File: src/rtl/ahb_pkg.sv
// Shared types and constants for the two-master AHB-lite arbiter.
// State encoding doubles as the one-hot grant vector {M1, M0}.
package ahb_pkg;

    typedef enum logic [1:0] {
        IDLE   = 2'b00,
        BUS_M0 = 2'b01,
        BUS_M1 = 2'b10
    } arb_state_t;

    localparam logic HTRANS_IDLE   = 1'b0;
    localparam logic HTRANS_ACTIVE = 1'b1;
    localparam logic HBURST_SINGLE = 1'b0;
    localparam logic HBURST_INCR   = 1'b1;

    localparam int ADDR_W_DEF = 31;
    localparam int DATA_W_DEF = 32;

endpackage

File: src/rtl/ahb_rr_arbiter.sv
// Round-robin pick between two requesters; purely combinational, result only
// meaningful when en is high (outside the window the caller holds its grant).
module ahb_rr_arbiter (
    input  logic [1:0] req,
    input  logic       last,
    input  logic       en,
    output logic [1:0] grant_next
);

    always_comb begin
        grant_next = 2'b00;
        if (en) begin
            case (req)
                2'b01:   grant_next = 2'b01;
                2'b10:   grant_next = 2'b10;
                // On a tie the master that did not win last time goes next.
                2'b11:   grant_next = last ? 2'b01 : 2'b10;
                default: grant_next = 2'b00;
            endcase
        end
    end

endmodule

File: src/rtl/ahb_arbiter.sv
// Two-master AHB-lite arbiter + address/data mux; grant registered one edge after request.
// HREADY=0 freezes owner, beat counter and data-phase select; bursts hold the bus to completion.
module ahb_arbiter
    import ahb_pkg::*;
#(
    parameter int ADDR_W    = ADDR_W_DEF,
    parameter int DATA_W    = DATA_W_DEF,
    parameter int BURST_LEN = 4
) (
    input  logic              HCLK,
    input  logic              HRESET,
    input  logic              M0_HBUSREQ,
    input  logic              M0_HTRANS,
    input  logic              M0_HWRITE,
    input  logic              M0_HBURST,
    input  logic [ADDR_W-1:0] M0_HADDR,
    input  logic [DATA_W-1:0] M0_HWDATA,
    input  logic              M1_HBUSREQ,
    input  logic              M1_HTRANS,
    input  logic              M1_HWRITE,
    input  logic              M1_HBURST,
    input  logic [ADDR_W-1:0] M1_HADDR,
    input  logic [DATA_W-1:0] M1_HWDATA,
    input  logic              HREADY,
    output logic              M0_HGRANT,
    output logic              M1_HGRANT,
    output logic              HMASTER,
    output logic              HTRANS,
    output logic              HWRITE,
    output logic              HBURST,
    output logic [ADDR_W-1:0] HADDR,
    output logic [DATA_W-1:0] HWDATA,
    output logic              HSEL1,
    output logic              HREADY_Prev
);

    localparam int CNT_W = $clog2(BURST_LEN);

    arb_state_t       state, state_next;
    logic             last, last_next;
    logic             hmaster_q, hmaster_next;
    logic             hmaster_d;
    logic [CNT_W-1:0] cnt, cnt_next;
    logic             acc, window;
    logic [1:0]       grant_rr;
    logic             trans_src, write_src, burst_src;

    // Address phase follows HMASTER; data phase follows the owner of the previous accepted phase.
    assign HADDR     = hmaster_q ? M1_HADDR  : M0_HADDR;
    assign trans_src = hmaster_q ? M1_HTRANS : M0_HTRANS;
    assign write_src = hmaster_q ? M1_HWRITE : M0_HWRITE;
    assign burst_src = hmaster_q ? M1_HBURST : M0_HBURST;
    assign HWDATA    = hmaster_d ? M1_HWDATA : M0_HWDATA;

    assign HTRANS      = (state == IDLE) ? HTRANS_IDLE   : trans_src;
    assign HWRITE      = (state == IDLE) ? 1'b0          : write_src;
    assign HBURST      = (state == IDLE) ? HBURST_SINGLE : burst_src;
    assign HSEL1       = HTRANS;
    assign HREADY_Prev = HREADY;
    assign HMASTER     = hmaster_q;
    assign M0_HGRANT   = (state == BUS_M0);
    assign M1_HGRANT   = (state == BUS_M1);

    always_comb begin
        acc      = HREADY && (HTRANS == HTRANS_ACTIVE);
        cnt_next = cnt;
        if (acc && (cnt == '0) && (HBURST == HBURST_INCR))
            cnt_next = CNT_W'(BURST_LEN - 1);
        else if (acc && (cnt != '0))
            cnt_next = cnt - CNT_W'(1);
        // Looking at cnt_next locks the bus on the very first beat of a burst.
        window = HREADY && (cnt_next == '0);
    end

    ahb_rr_arbiter u_rr (
        .req        ({M1_HBUSREQ, M0_HBUSREQ}),
        .last       (last),
        .en         (window),
        .grant_next (grant_rr)
    );

    always_comb begin
        state_next   = state;
        last_next    = last;
        hmaster_next = hmaster_q;
        if (window) begin
            case (grant_rr)
                2'b01: begin
                    state_next   = BUS_M0;
                    hmaster_next = 1'b0;
                end
                2'b10: begin
                    state_next   = BUS_M1;
                    hmaster_next = 1'b1;
                end
                default: state_next = IDLE;
            endcase
            if ((state_next != state) && (state_next != IDLE))
                last_next = hmaster_next;
        end
    end

    always_ff @(posedge HCLK or posedge HRESET) begin
        if (HRESET) begin
            state     <= IDLE;
            last      <= 1'b1;
            hmaster_q <= 1'b0;
            hmaster_d <= 1'b0;
            cnt       <= '0;
        end else begin
            state     <= state_next;
            last      <= last_next;
            hmaster_q <= hmaster_next;
            cnt       <= cnt_next;
            if (HREADY)
                hmaster_d <= hmaster_q;
        end
    end

endmodule

File: config.mk
export PLATFORM = ihp-sg13g2
export DESIGN_NAME = ahb_arbiter
export DESIGN_NICKNAME = d
export VERILOG_FILES = /design/src/rtl/ahb_pkg.sv /design/src/rtl/ahb_rr_arbiter.sv /design/src/rtl/ahb_arbiter.sv
export SDC_FILE = /design/constraint.sdc
export NUM_CORES = 1
export LEC_CHECK = 0
export BUFFER_PORTS_ARGS = -buffer_cell sg13g2_buf_2
export CAP_MARGIN = 10
export CORE_ASPECT_RATIO = 1.5
export CORE_MARGIN = 30
export CORE_UTILIZATION = 31
export DETAILED_ROUTE_END_ITERATION = 10
export PLACE_DENSITY = 0.79
export SYNTH_ARGS = -nofsm -noshare
export SYNTH_HDL_FRONTEND = slang
export SYNTH_SLANG_ARGS = --single-unit
File: constraint.sdc
create_clock -name HCLK -period 1.5 [get_ports HCLK]
set_clock_uncertainty 0.15 [all_clocks]
set_input_delay 0.075 -clock HCLK [delete_from_list [all_inputs] [get_ports HCLK]]
set_output_delay 0.075 -clock HCLK [all_outputs]
set_load 0.05 [all_outputs]
==> results.toml, run 1 <==
[outcome]
status = "finished, final reports clean"

[pwr]
sw_frac_of_total_pct = 53.4
power_density_mw_per_mm2 = 805
p_clk_share_pct = 3.7
internal_power_mw = 1.48
leakagePower_nw = 166
power_frac_seq_pct = 13.7
peakVddDrop_v = 0.00428
comb_power_share_pct = 82.6
p_sw_mw = 1.69

[floorplan]
die_h_um = 158
tap_cells = 0
io_pins = 208
core_area_sq_mm = 0.00617
initial_core_util_pct = 32.5
placementRows = 25
die_w_um = 126
die_area_sq_mm = 0.0199

[clock_network]
cts.path.max_buffers = 2
htree_levels = 1
numCtsBuffers = 3
cts_root_buf = "buf_4"
clock_sinks = 7
clk_latency_ns = 0.16
cts_tree = "built"
postCtsSetupBuffers = 0
clk_pin_slew_ns = 0.03

[worst_hold_path]
hold_end = "state[0]$_DFFE_PP0P_"
min_from = "M1_HBUSREQ"
hold_path_depth = 3
hp-class = "in2reg"

[cells_and_area]
layout.area.seq_sq_um = 343
fin_cells = 333
layout_common_cells = "buf_2 (207), mux2_1 (67), buf_1 (11)"
fin_area_sq_mm = 0.00394
areaGrowthSynthToFinish_pct = 96.5
nFillCells = 365
multi_input_area_sq_mm = 0.00156
final_common_cell = "buf_2"
final_layout_size_suffix_gt1_share_pct = 63.7
nets = 471
insertedDiodeCount = 0

[grt]
grt-busiest-layer = "Metal2"
grt_pass1_wl_um = 16200
grt_pass1_vias = 1633
grtUsagemetal3_pct = 12.5
grt_start_max_net_pins = 9
grt_util_metal2_pct = 20.4
grt_use_metal4_pct = 0
antenna_found_initial = 0
grt_overflow_total = 0
grt.total_usage_pct = 8.03

[logic_synthesis]
synth_cell_types = 18
synthCells = 120
ys_warn_count = 1
yosysSeqAreaShare_pct = 17.1
syn_nets = 257
syn-cell-area_sq_mm = 0.00200
yosys-top-cells-area = "mux2_1 (61%), dfrbpq_1 (17%), buf_1 (3.3%)"
synth_top_cell_by_area = "mux2_1"
syn_area_per_cell_sq_um = 16.7
synth_top_area_share_pct = 60.6
ys_ff_latch = 7

[sta]
fmax_mhz = 711
setup_viol = 0
tightest_slew_ns = 0.223
finalHoldViolations = 0
period_needed_ns = 1.41
drv_fanout = 0
fin_setup_tns_ns = 0
slew_headroom_pct = 91.1
slew_viol_final = 0
period_share_pct = 93.8
rsz0062_at_grt = "false"

[drt]
detail_route.iter0.violations = 79
wl_um = 12400
viasPerCell = 5.08
routedWlPerCell_um = 37.3
drtPass1Iterations = 4
vias = 1691
drc = 0
ant_nets = 0

[placement]
placed_cell_area_sq_mm = 0.00387
dp_cells = 328
placement.io_buffers = 207
hpwl_um = 11700
gp_congestion = 0.674

[critical_path]
cp-end-kind = "primary output"
critPathArrivalTime_ns = 1.18
cp_max_fo = 8
cp.required_ns = 1.27
ff2ff_setup_slack_ns = 0.32
reg2reg_depth = 4
crit_type = "reg2out"
r2r-start = "HMASTER$_DFFE_PP0P_"
r2r_end = "state[0]$_DFFE_PP0P_"
critPathLaunchType = "register"

[job]
maxCapViolCount = 0
## logic make-up (layout without fill, tap and decap cells)
logic type / Yosys count / after routing / synth area share (%)
DFF: 7 / 7 / 17.1
buffers and inverters: 13 / 226 / 5.25
muxes: 69 / 69 / 62.6
and+or+nand+nor: 24 / 24 / 11.3
AOI/OAI and AO/OA: 7 / 7 / 3.71
## synthesized netlist by cell type
cell type	number
a21o_1	3
a21oi_1	4
and2_1	3
and4_1	2
buf_1	9
buf_8	1
dfrbpq_1	7
inv_1	3
mux2_1	67
mux2_2	2
nand2_1	1
nand2b_1	3
nand3_1	2
nand4_1	3
nor2_1	3
nor2b_1	4
nor3_1	1
or2_1	2
## sequential cells by signal (all words and copies together) (netlist names)
register / cells
last: 1
cnt: 2
HMASTER: 1
state: 2
hmaster_d: 1
## power groups by stage
stage | combinational [mW] | clock [mW] | sequential (mW)
final | 2.62 | 0.119 | 0.435
after global routing | 2.73 | 0.131 | 0.448
after CTS | 2.62 | 0.121 | 0.439
after detailed placement | 2.62 | 0 | 0.441
after global placement | 2.60 | 0 | 0.436
after floorplan | 1.91 | 0 | 0.432
## worst max-delay path by stage
stage | start | depth (start not counted) | end | slack [ns]
after floorplan | HMASTER$_DFFE_PP0P_ | 5 | state[0]$_DFFE_PP0P_ | 0.20
after global placement | HMASTER$_DFFE_PP0P_ | 4 | HADDR[20] | 0.30
after detailed placement | HMASTER$_DFFE_PP0P_ | 4 | HADDR[18] | 0.26
after CTS | HMASTER$_DFFE_PP0P_ | 4 | HADDR[18] | 0.07
after global routing | HMASTER$_DFFE_PP0P_ | 4 | HADDR[24] | 0.008
final | HMASTER$_DFFE_PP0P_ | 4 | HADDR[18] | 0.09
## final cells by class
class / instances / share of cell area [%]
Clock inverter: 1 / 0.138
Inverter: 3 / 0.415
Multi-Input combinational cell: 100 / 39.5
Timing Repair Buffer: 219 / 50.1
Sequential cell: 7 / 8.71
Clock buffer: 3 / 1.11
## repair_timing
item,4_1_cts,5_1_grt
gates resized for setup,0,0
hold buffers,1,0
hold endpoints to repair,1,0
endpoints found under the setup margin,0,0
## critical path, stage by stage (launching register included)
cell	delay, ns
dfrbpq_1	0.23
buf_1	0.19
buf_1	0.24
mux2_1	0.21
buf_2	0.14
## per-stage QoR
stage	hold slack [ns]	util [%]	power [mW]	setup WS, ns
after floorplan	0.0609	-	2.34	0.196
after global placement	0.157	62.8	3.03	0.296
after detailed placement	0.167	62.8	3.06	0.257
after CTS	0.0288	63.9	3.18	0.0733
after global routing	0.0453	63.9	3.31	0.00844
final	0.0281	63.9	3.17	0.0934
## metal layers
layer	up-vias	wire length [um]
Metal1	873	-
Metal5	-	0
Metal3	14	5520
Metal4	0	19
Metal2	804	6890
(Power assumes the default switching activity.)
==> run 2: changes to the inputs <==
--- a/config.mk
+++ b/config.mk
@@ -5,6 +5,7 @@
 export SDC_FILE = /design/constraint.sdc
 export NUM_CORES = 1
 export LEC_CHECK = 0
+export ABC_AREA = 1
 export BUFFER_PORTS_ARGS = -buffer_cell sg13g2_buf_2
 export CAP_MARGIN = 10
 export CORE_ASPECT_RATIO = 1.5
==> results.toml, run 2 <==
[logic_synthesis]
yosysMostFrequentCell = "mux2_1"
syn_area_per_cell_sq_um = 15.7
synth_top_area_share_pct = 56.8
synth_compound_area_share_pct = 5.41
yosys-top-cells-count = "mux2_1 (63), nand2_1 (11), buf_1 (9)"
yosys.area_share.simple_pct = 12.2
syn_nets = 265
synthXorXnorAreaFrac_pct = 0
ys_warn_count = 1
yosys-top-cells-area = "mux2_1 (57%), dfrbpq_1 (17%), nand2_1 (4.0%)"
synth_cell_types = 18
ys_ff_latch = 7
syn-cell-area_sq_mm = 0.00201
ys.flop_type = "dfrbpq_1"
synth_top_cell_by_area = "mux2_1"
synthCells = 128
yosysSeqAreaShare_pct = 17.0
synth_comb_area_leader = "multiplexers"
synth_mux_area_share_pct = 56.8

[sta]
period_needed_ns = 1.38
period_share_pct = 91.8
slew_headroom_pct = 91.6
fin_setup_tns_ns = 0
slew_viol_final = 0
drv_fanout = 0
fmax_mhz = 726
finalHoldViolations = 0
rsz0062_at_grt = "false"
setup_viol = 0
whs_ns = 0.0814
tightest_slew_ns = 0.210

[drt]
ant_nets = 0
vias = 1640
routedWlPerCell_um = 35.7
drtPass1Iterations = 4
viasPerCell = 4.82
detail_route.iter0.violations = 50
drc = 0
wl_um = 12200

[critical_path]
crit_buf_inv = 3
cp.required_ns = 1.27
crit_chain = "buf_1 -> buf_2 -> mux2_1 -> buf_2"
cp_max_fo = 8
crit_top_cell = "buf_2"
critPathTopFamily = "buffers and inverters"
cp_slowest_cell = "dfrbpq_2"
critPathArrivalTime_ns = 1.15
crit_type = "reg2out"
critPathLaunchType = "register"
cp-end-kind = "primary output"
cpPeakStageDelay_ns = 0.26

[cells_and_area]
layout_common_cells = "buf_2 (210), mux2_1 (63), nand2_1 (11)"
areaGrowthSynthToFinish_pct = 95.3
final_common_cell = "buf_2"
nets = 478
fin_area_sq_mm = 0.00393
reg_top3 = "cnt x2, state x2"
final_layout_size_suffix_gt1_share_pct = 65.6
insertedDiodeCount = 0

[outcome]
status = "finished, final reports clean"

[placement]
placed_cell_area_sq_mm = 0.00386
gp_congestion = 0.648
hpwl_um = 11500
placement.io_buffers = 207

[pwr]
power_frac_seq_pct = 15.1
leakagePower_nw = 187
power_density_mw_per_mm2 = 751
p_sw_mw = 1.59
comb_power_share_pct = 80.9
p_clk_share_pct = 4.0
sw_frac_of_total_pct = 53.9
peakVddDrop_v = 0.00548
internal_power_mw = 1.36

[clock_network]
cts.path.max_buffers = 2
clk_pin_slew_ns = 0.03
postCtsSetupBuffers = 0
cts_root_buf = "buf_4"
clock_sinks = 7
cts_tree = "built"
htree_levels = 1
numCtsBuffers = 3
clk_latency_ns = 0.16

[floorplan]
die_area_sq_mm = 0.0200
die_w_um = 126
tap_cells = 0
io_pins = 208
die_h_um = 159
placementRows = 26
core_area_sq_mm = 0.00642
initial_core_util_pct = 31.4

[grt]
grt.total_usage_pct = 7.95
grt_overflow_total = 0
grt_pass1_vias = 1623
grt_pass1_wl_um = 15700
grt_start_max_net_pins = 9
antenna_found_initial = 0

[job]
maxCapViolCount = 0

[worst_hold_path]
hp-class = "in2reg"
-- run 2: cell count changes after synthesis, moves of 3 or more --
cell / change
nand2_2: +5
nand2_1: +10
inv_1: +5
nand2b_1: -3
a21oi_1: +3
mux2_1: -4
-- run 2: area by class of cell --
type                            instances  area [sq um]
Fill cell                             372          2490
Inverter                                9          61.7
Clock buffer                            3          43.5
Sequential cell                         7           345
Multi-Input combinational cell        102          1500
Clock inverter                          1          5.44
Timing Repair Buffer                  218          1970
-- run 2: stage by stage --
step | utilization, % | total power [mW] | setup WS [ns] | std cells
finish | 61.3 | 2.95 | 0.123 | 340
global route | 61.3 | 3.08 | 0.0639 | 340
CTS | 61.2 | 2.97 | 0.00237 | 340
detailed placement | 60.2 | 2.84 | 0.111 | 335
global placement | 60.2 | 2.82 | 0.149 | 335
floorplan | - | 2.21 | 0.0739 | 128
-- run 2: path summary, 6_finish.rpt --
check | start | endpoint | slack (ns) | depth (start not counted)
max | HMASTER$_DFFE_PP0P_ | HADDR[16] | 0.12 | 4
min | M1_HBUSREQ | state[1]$_DFFE_PP0P_ | 0.08 | 5
max reg2reg | state[0]$_DFFE_PP0P_ | last$_DFFE_PP1P_ | 0.22 | 10
min reg2reg | cnt[1]$_DFF_PP0_ | cnt[1]$_DFF_PP0_ | 0.16 | 2
max in group asynchronous | HRESET | state[0]$_DFFE_PP0P_ | 1.05 | 2
min in group asynchronous | HRESET | cnt[1]$_DFF_PP0_ | 0.13 | 2
-- run 2: power by group through the flow --
stage | Clock [mW] | Sequential, mW | Combinational, mW
finish | 0.118 | 0.446 | 2.39
global route | 0.129 | 0.460 | 2.50
CTS | 0.120 | 0.447 | 2.40
detailed placement | 0 | 0.449 | 2.39
global placement | 0 | 0.448 | 2.37
floorplan | 0 | 0.427 | 1.78
-- run 2: timing repair --
action	CTS	global route
resized for setup	2	1
endpoints found under the setup margin	15	15
hold endpoints to repair	1	0
hold buffers	1	0
-- run 2: logic make-up (layout without fill, tap and decap cells) --
| group | after synthesis | in the layout |
|---|---|---|
| AO/OA/AOI/OAI | 11 | 11 |
| buffers and inverters | 19 | 231 |
| AND/OR/NAND/NOR | 28 | 28 |
| multiplexers | 63 | 63 |
| flip-flops | 7 | 7 |
-- run 2: worst reg2reg max path: stages (launching register included) --
cell and delay, ns:
dfrbpq_1 0.22, nor2_1 0.14, inv_1 0.08, nand3_1 0.08, nor2b_2 0.05, nand2_2 0.04, nand4_1 0.19, nand2_1 0.07
nand2_1 0.06, nand2_2 0.04, a21oi_2 0.04
-- run 2: metal layers --
metal / track usage [%] / routed length (um) / vias up
Metal4: 0.707 / 259 / 0
Metal3: 11.3 / 4860 / 27
Metal5: 0 / 0 / -
Metal1: - / - / 877
Metal2: 20.9 / 7040 / 736
==> run 3: changes to the inputs <==
--- a/config.mk
+++ b/config.mk
@@ -6,13 +6,12 @@
 export NUM_CORES = 1
 export LEC_CHECK = 0
 export ABC_AREA = 1
-export BUFFER_PORTS_ARGS = -buffer_cell sg13g2_buf_2
 export CAP_MARGIN = 10
-export CORE_ASPECT_RATIO = 1.5
 export CORE_MARGIN = 30
-export CORE_UTILIZATION = 31
+export CORE_UTILIZATION = 40
 export DETAILED_ROUTE_END_ITERATION = 10
-export PLACE_DENSITY = 0.79
+export DONT_BUFFER_PORTS = 1
+export PLACE_DENSITY = 0.51
 export SYNTH_ARGS = -nofsm -noshare
 export SYNTH_HDL_FRONTEND = slang
 export SYNTH_SLANG_ARGS = --single-unit
==> results.toml, run 3 (synthesis gave the netlist of run 2 again) <==
[outcome]
status = "finished, final reports clean"

[cells_and_area]
final_layout_size_suffix_gt1_share_pct = 24.8
layout.area.seq_sq_um = 345
fin_cells = 145
fin_area_sq_mm = 0.00234
nFillCells = 289
final_common_cell = "mux2_1"
areaGrowthSynthToFinish_pct = 16.1
reg_top3 = "cnt x2, state x2"
layout_common_cells = "mux2_1 (55), nand2_1 (11), buf_8 (11)"
multi_input_area_sq_mm = 0.00152
insertedDiodeCount = 0
nets = 283

[critical_path]
r2r-start = "state[1]$_DFFE_PP0P_"
critPathArrivalTime_ns = 1.14
critPathLaunchType = "register"
cp-end-kind = "primary output"
cpPeakStageDelay_ns = 0.36
reg2reg_depth = 10
cp_slowest_cell = "buf_1"
crit_buf_inv = 2
critPathTopFamily = "buffers and inverters"
cp.required_ns = 1.27
ff2ff_setup_slack_ns = 0.21
cp.depth = 3
crit_chain = "buf_1 -> mux2_1 -> buf_8"
r2r_end = "last$_DFFE_PP1P_"
crit_type = "reg2out"
cp_max_fo = 8

[clock_network]
clk_pin_slew_ns = 0.03
clk_latency_ns = 0.16
cts.path.max_buffers = 2
numCtsBuffers = 3
htree_levels = 1
clock_sinks = 7
cts_root_buf = "buf_4"
cts_tree = "built"
postCtsSetupBuffers = 0

[worst_hold_path]
hp-class = "in2out"
hold_path_depth = 0
min_from = "HREADY"
hold_end = "HREADY_Prev"

[grt]
grt.total_usage_pct = 7.57
grt_overflow_total = 0
grt_pass1_vias = 1009
grt_pass1_wl_um = 12700
grt_util_metal2_pct = 19.2
antenna_found_initial = 0
grt_start_max_net_pins = 9
grt_use_metal4_pct = 0.0262
grt-busiest-layer = "Metal2"
grtUsagemetal3_pct = 11.9

[placement]
dp_cells = 140
placement.io_buffers = 0
hpwl_um = 9780
placed_cell_area_sq_mm = 0.00225
gp_congestion = 0.703

[floorplan]
initial_core_util_pct = 41.9
io_pins = 208
placementRows = 18
die_h_um = 131
die_area_sq_mm = 0.0171
die_w_um = 131
tap_cells = 0
core_area_sq_mm = 0.00480

[drt]
drtPass1Iterations = 4
ant_nets = 0
viasPerCell = 6.91
vias = 1002
detail_route.iter0.violations = 44
routedWlPerCell_um = 70.1
wl_um = 10200
drc = 0

[sta]
setup_viol = 0
fmax_mhz = 731
rsz0062_at_grt = "false"
period_needed_ns = 1.37
fin_setup_tns_ns = 0
drv_fanout = 0
whs_ns = 0.000256
slew_headroom_pct = 81.4
period_share_pct = 91.2
finalHoldViolations = 0
slew_viol_final = 0
tightest_slew_ns = 0.465

[job]
maxCapViolCount = 0

[pwr]
peakVddDrop_v = 0.00740
power_mw = 2.72
power_density_mw_per_mm2 = 1170
leakagePower_nw = 171
run 3: cell count changes in the layout (fill, tap and decap cells not counted):
cell and change:
mux2_1 -8, buf_8 +11, mux2_2 +8, buf_2 -206
run 3: worst register-to-register path, delay by kind of cell, from the launching register on:
family / cells / stage delay [ns]
and+or+nand+nor: 8 / 0.69
DFF: 1 / 0.22
AOI/OAI and AO/OA: 1 / 0.04
buffers and inverters: 1 / 0.08
run 3: power breakdown:
group | switching, mW | internal (mW) | total, mW
clock | 0.0439 | 0.0749 | 0.119
sequential | 0.0670 | 0.370 | 0.437
combinational | 1.41 | 0.761 | 2.17
total | 1.52 | 1.21 | 2.72
run 3: metal layers:
layer	vias up	wire, um
Metal5	-	0
Metal4	0	45
Metal3	14	4500
Metal2	499	5630
Metal1	489	-
run 3: what timing repair did:
| item | in CTS | in global routing |
|---|---|---|
| hold endpoints to repair | 1 | 0 |
| pin swaps | 0 | 0 |
| gates resized for setup | 9 | 1 |
| hold buffers | 1 | 0 |
| endpoints found under the setup margin | 8 | 2 |
run 3: worst max-delay path by stage:
stage / from / endpoint / slack (ns)
after floorplan: HMASTER$_DFFE_PP0P_ / last$_DFFE_PP1P_ / 0.07
after global placement: HMASTER$_DFFE_PP0P_ / HADDR[0] / 0.15
after detailed placement: HMASTER$_DFFE_PP0P_ / HADDR[6] / 0.09
after CTS: HMASTER$_DFFE_PP0P_ / HADDR[6] / 0.04
after global routing: HMASTER$_DFFE_PP0P_ / HADDR[15] / 0.06
final: HMASTER$_DFFE_PP0P_ / HADDR[17] / 0.13
run 3: stage by stage:
step / utilization, % / setup WS, ns
final: 48.6 / 0.131
after global routing: 48.6 / 0.0640
after CTS: 48.6 / 0.0416
after detailed placement: 46.9 / 0.0877
after global placement: 46.9 / 0.146
after floorplan: - / 0.0739
run 3: cell type report:
class / count / area share [%]
flip-flops and latches: 7 / 14.8
clock buffers: 3 / 1.86
inverters: 9 / 2.64
clock inverters: 1 / 0.233
repair buffers: 23 / 15.5
multi-input cells: 102 / 65.0
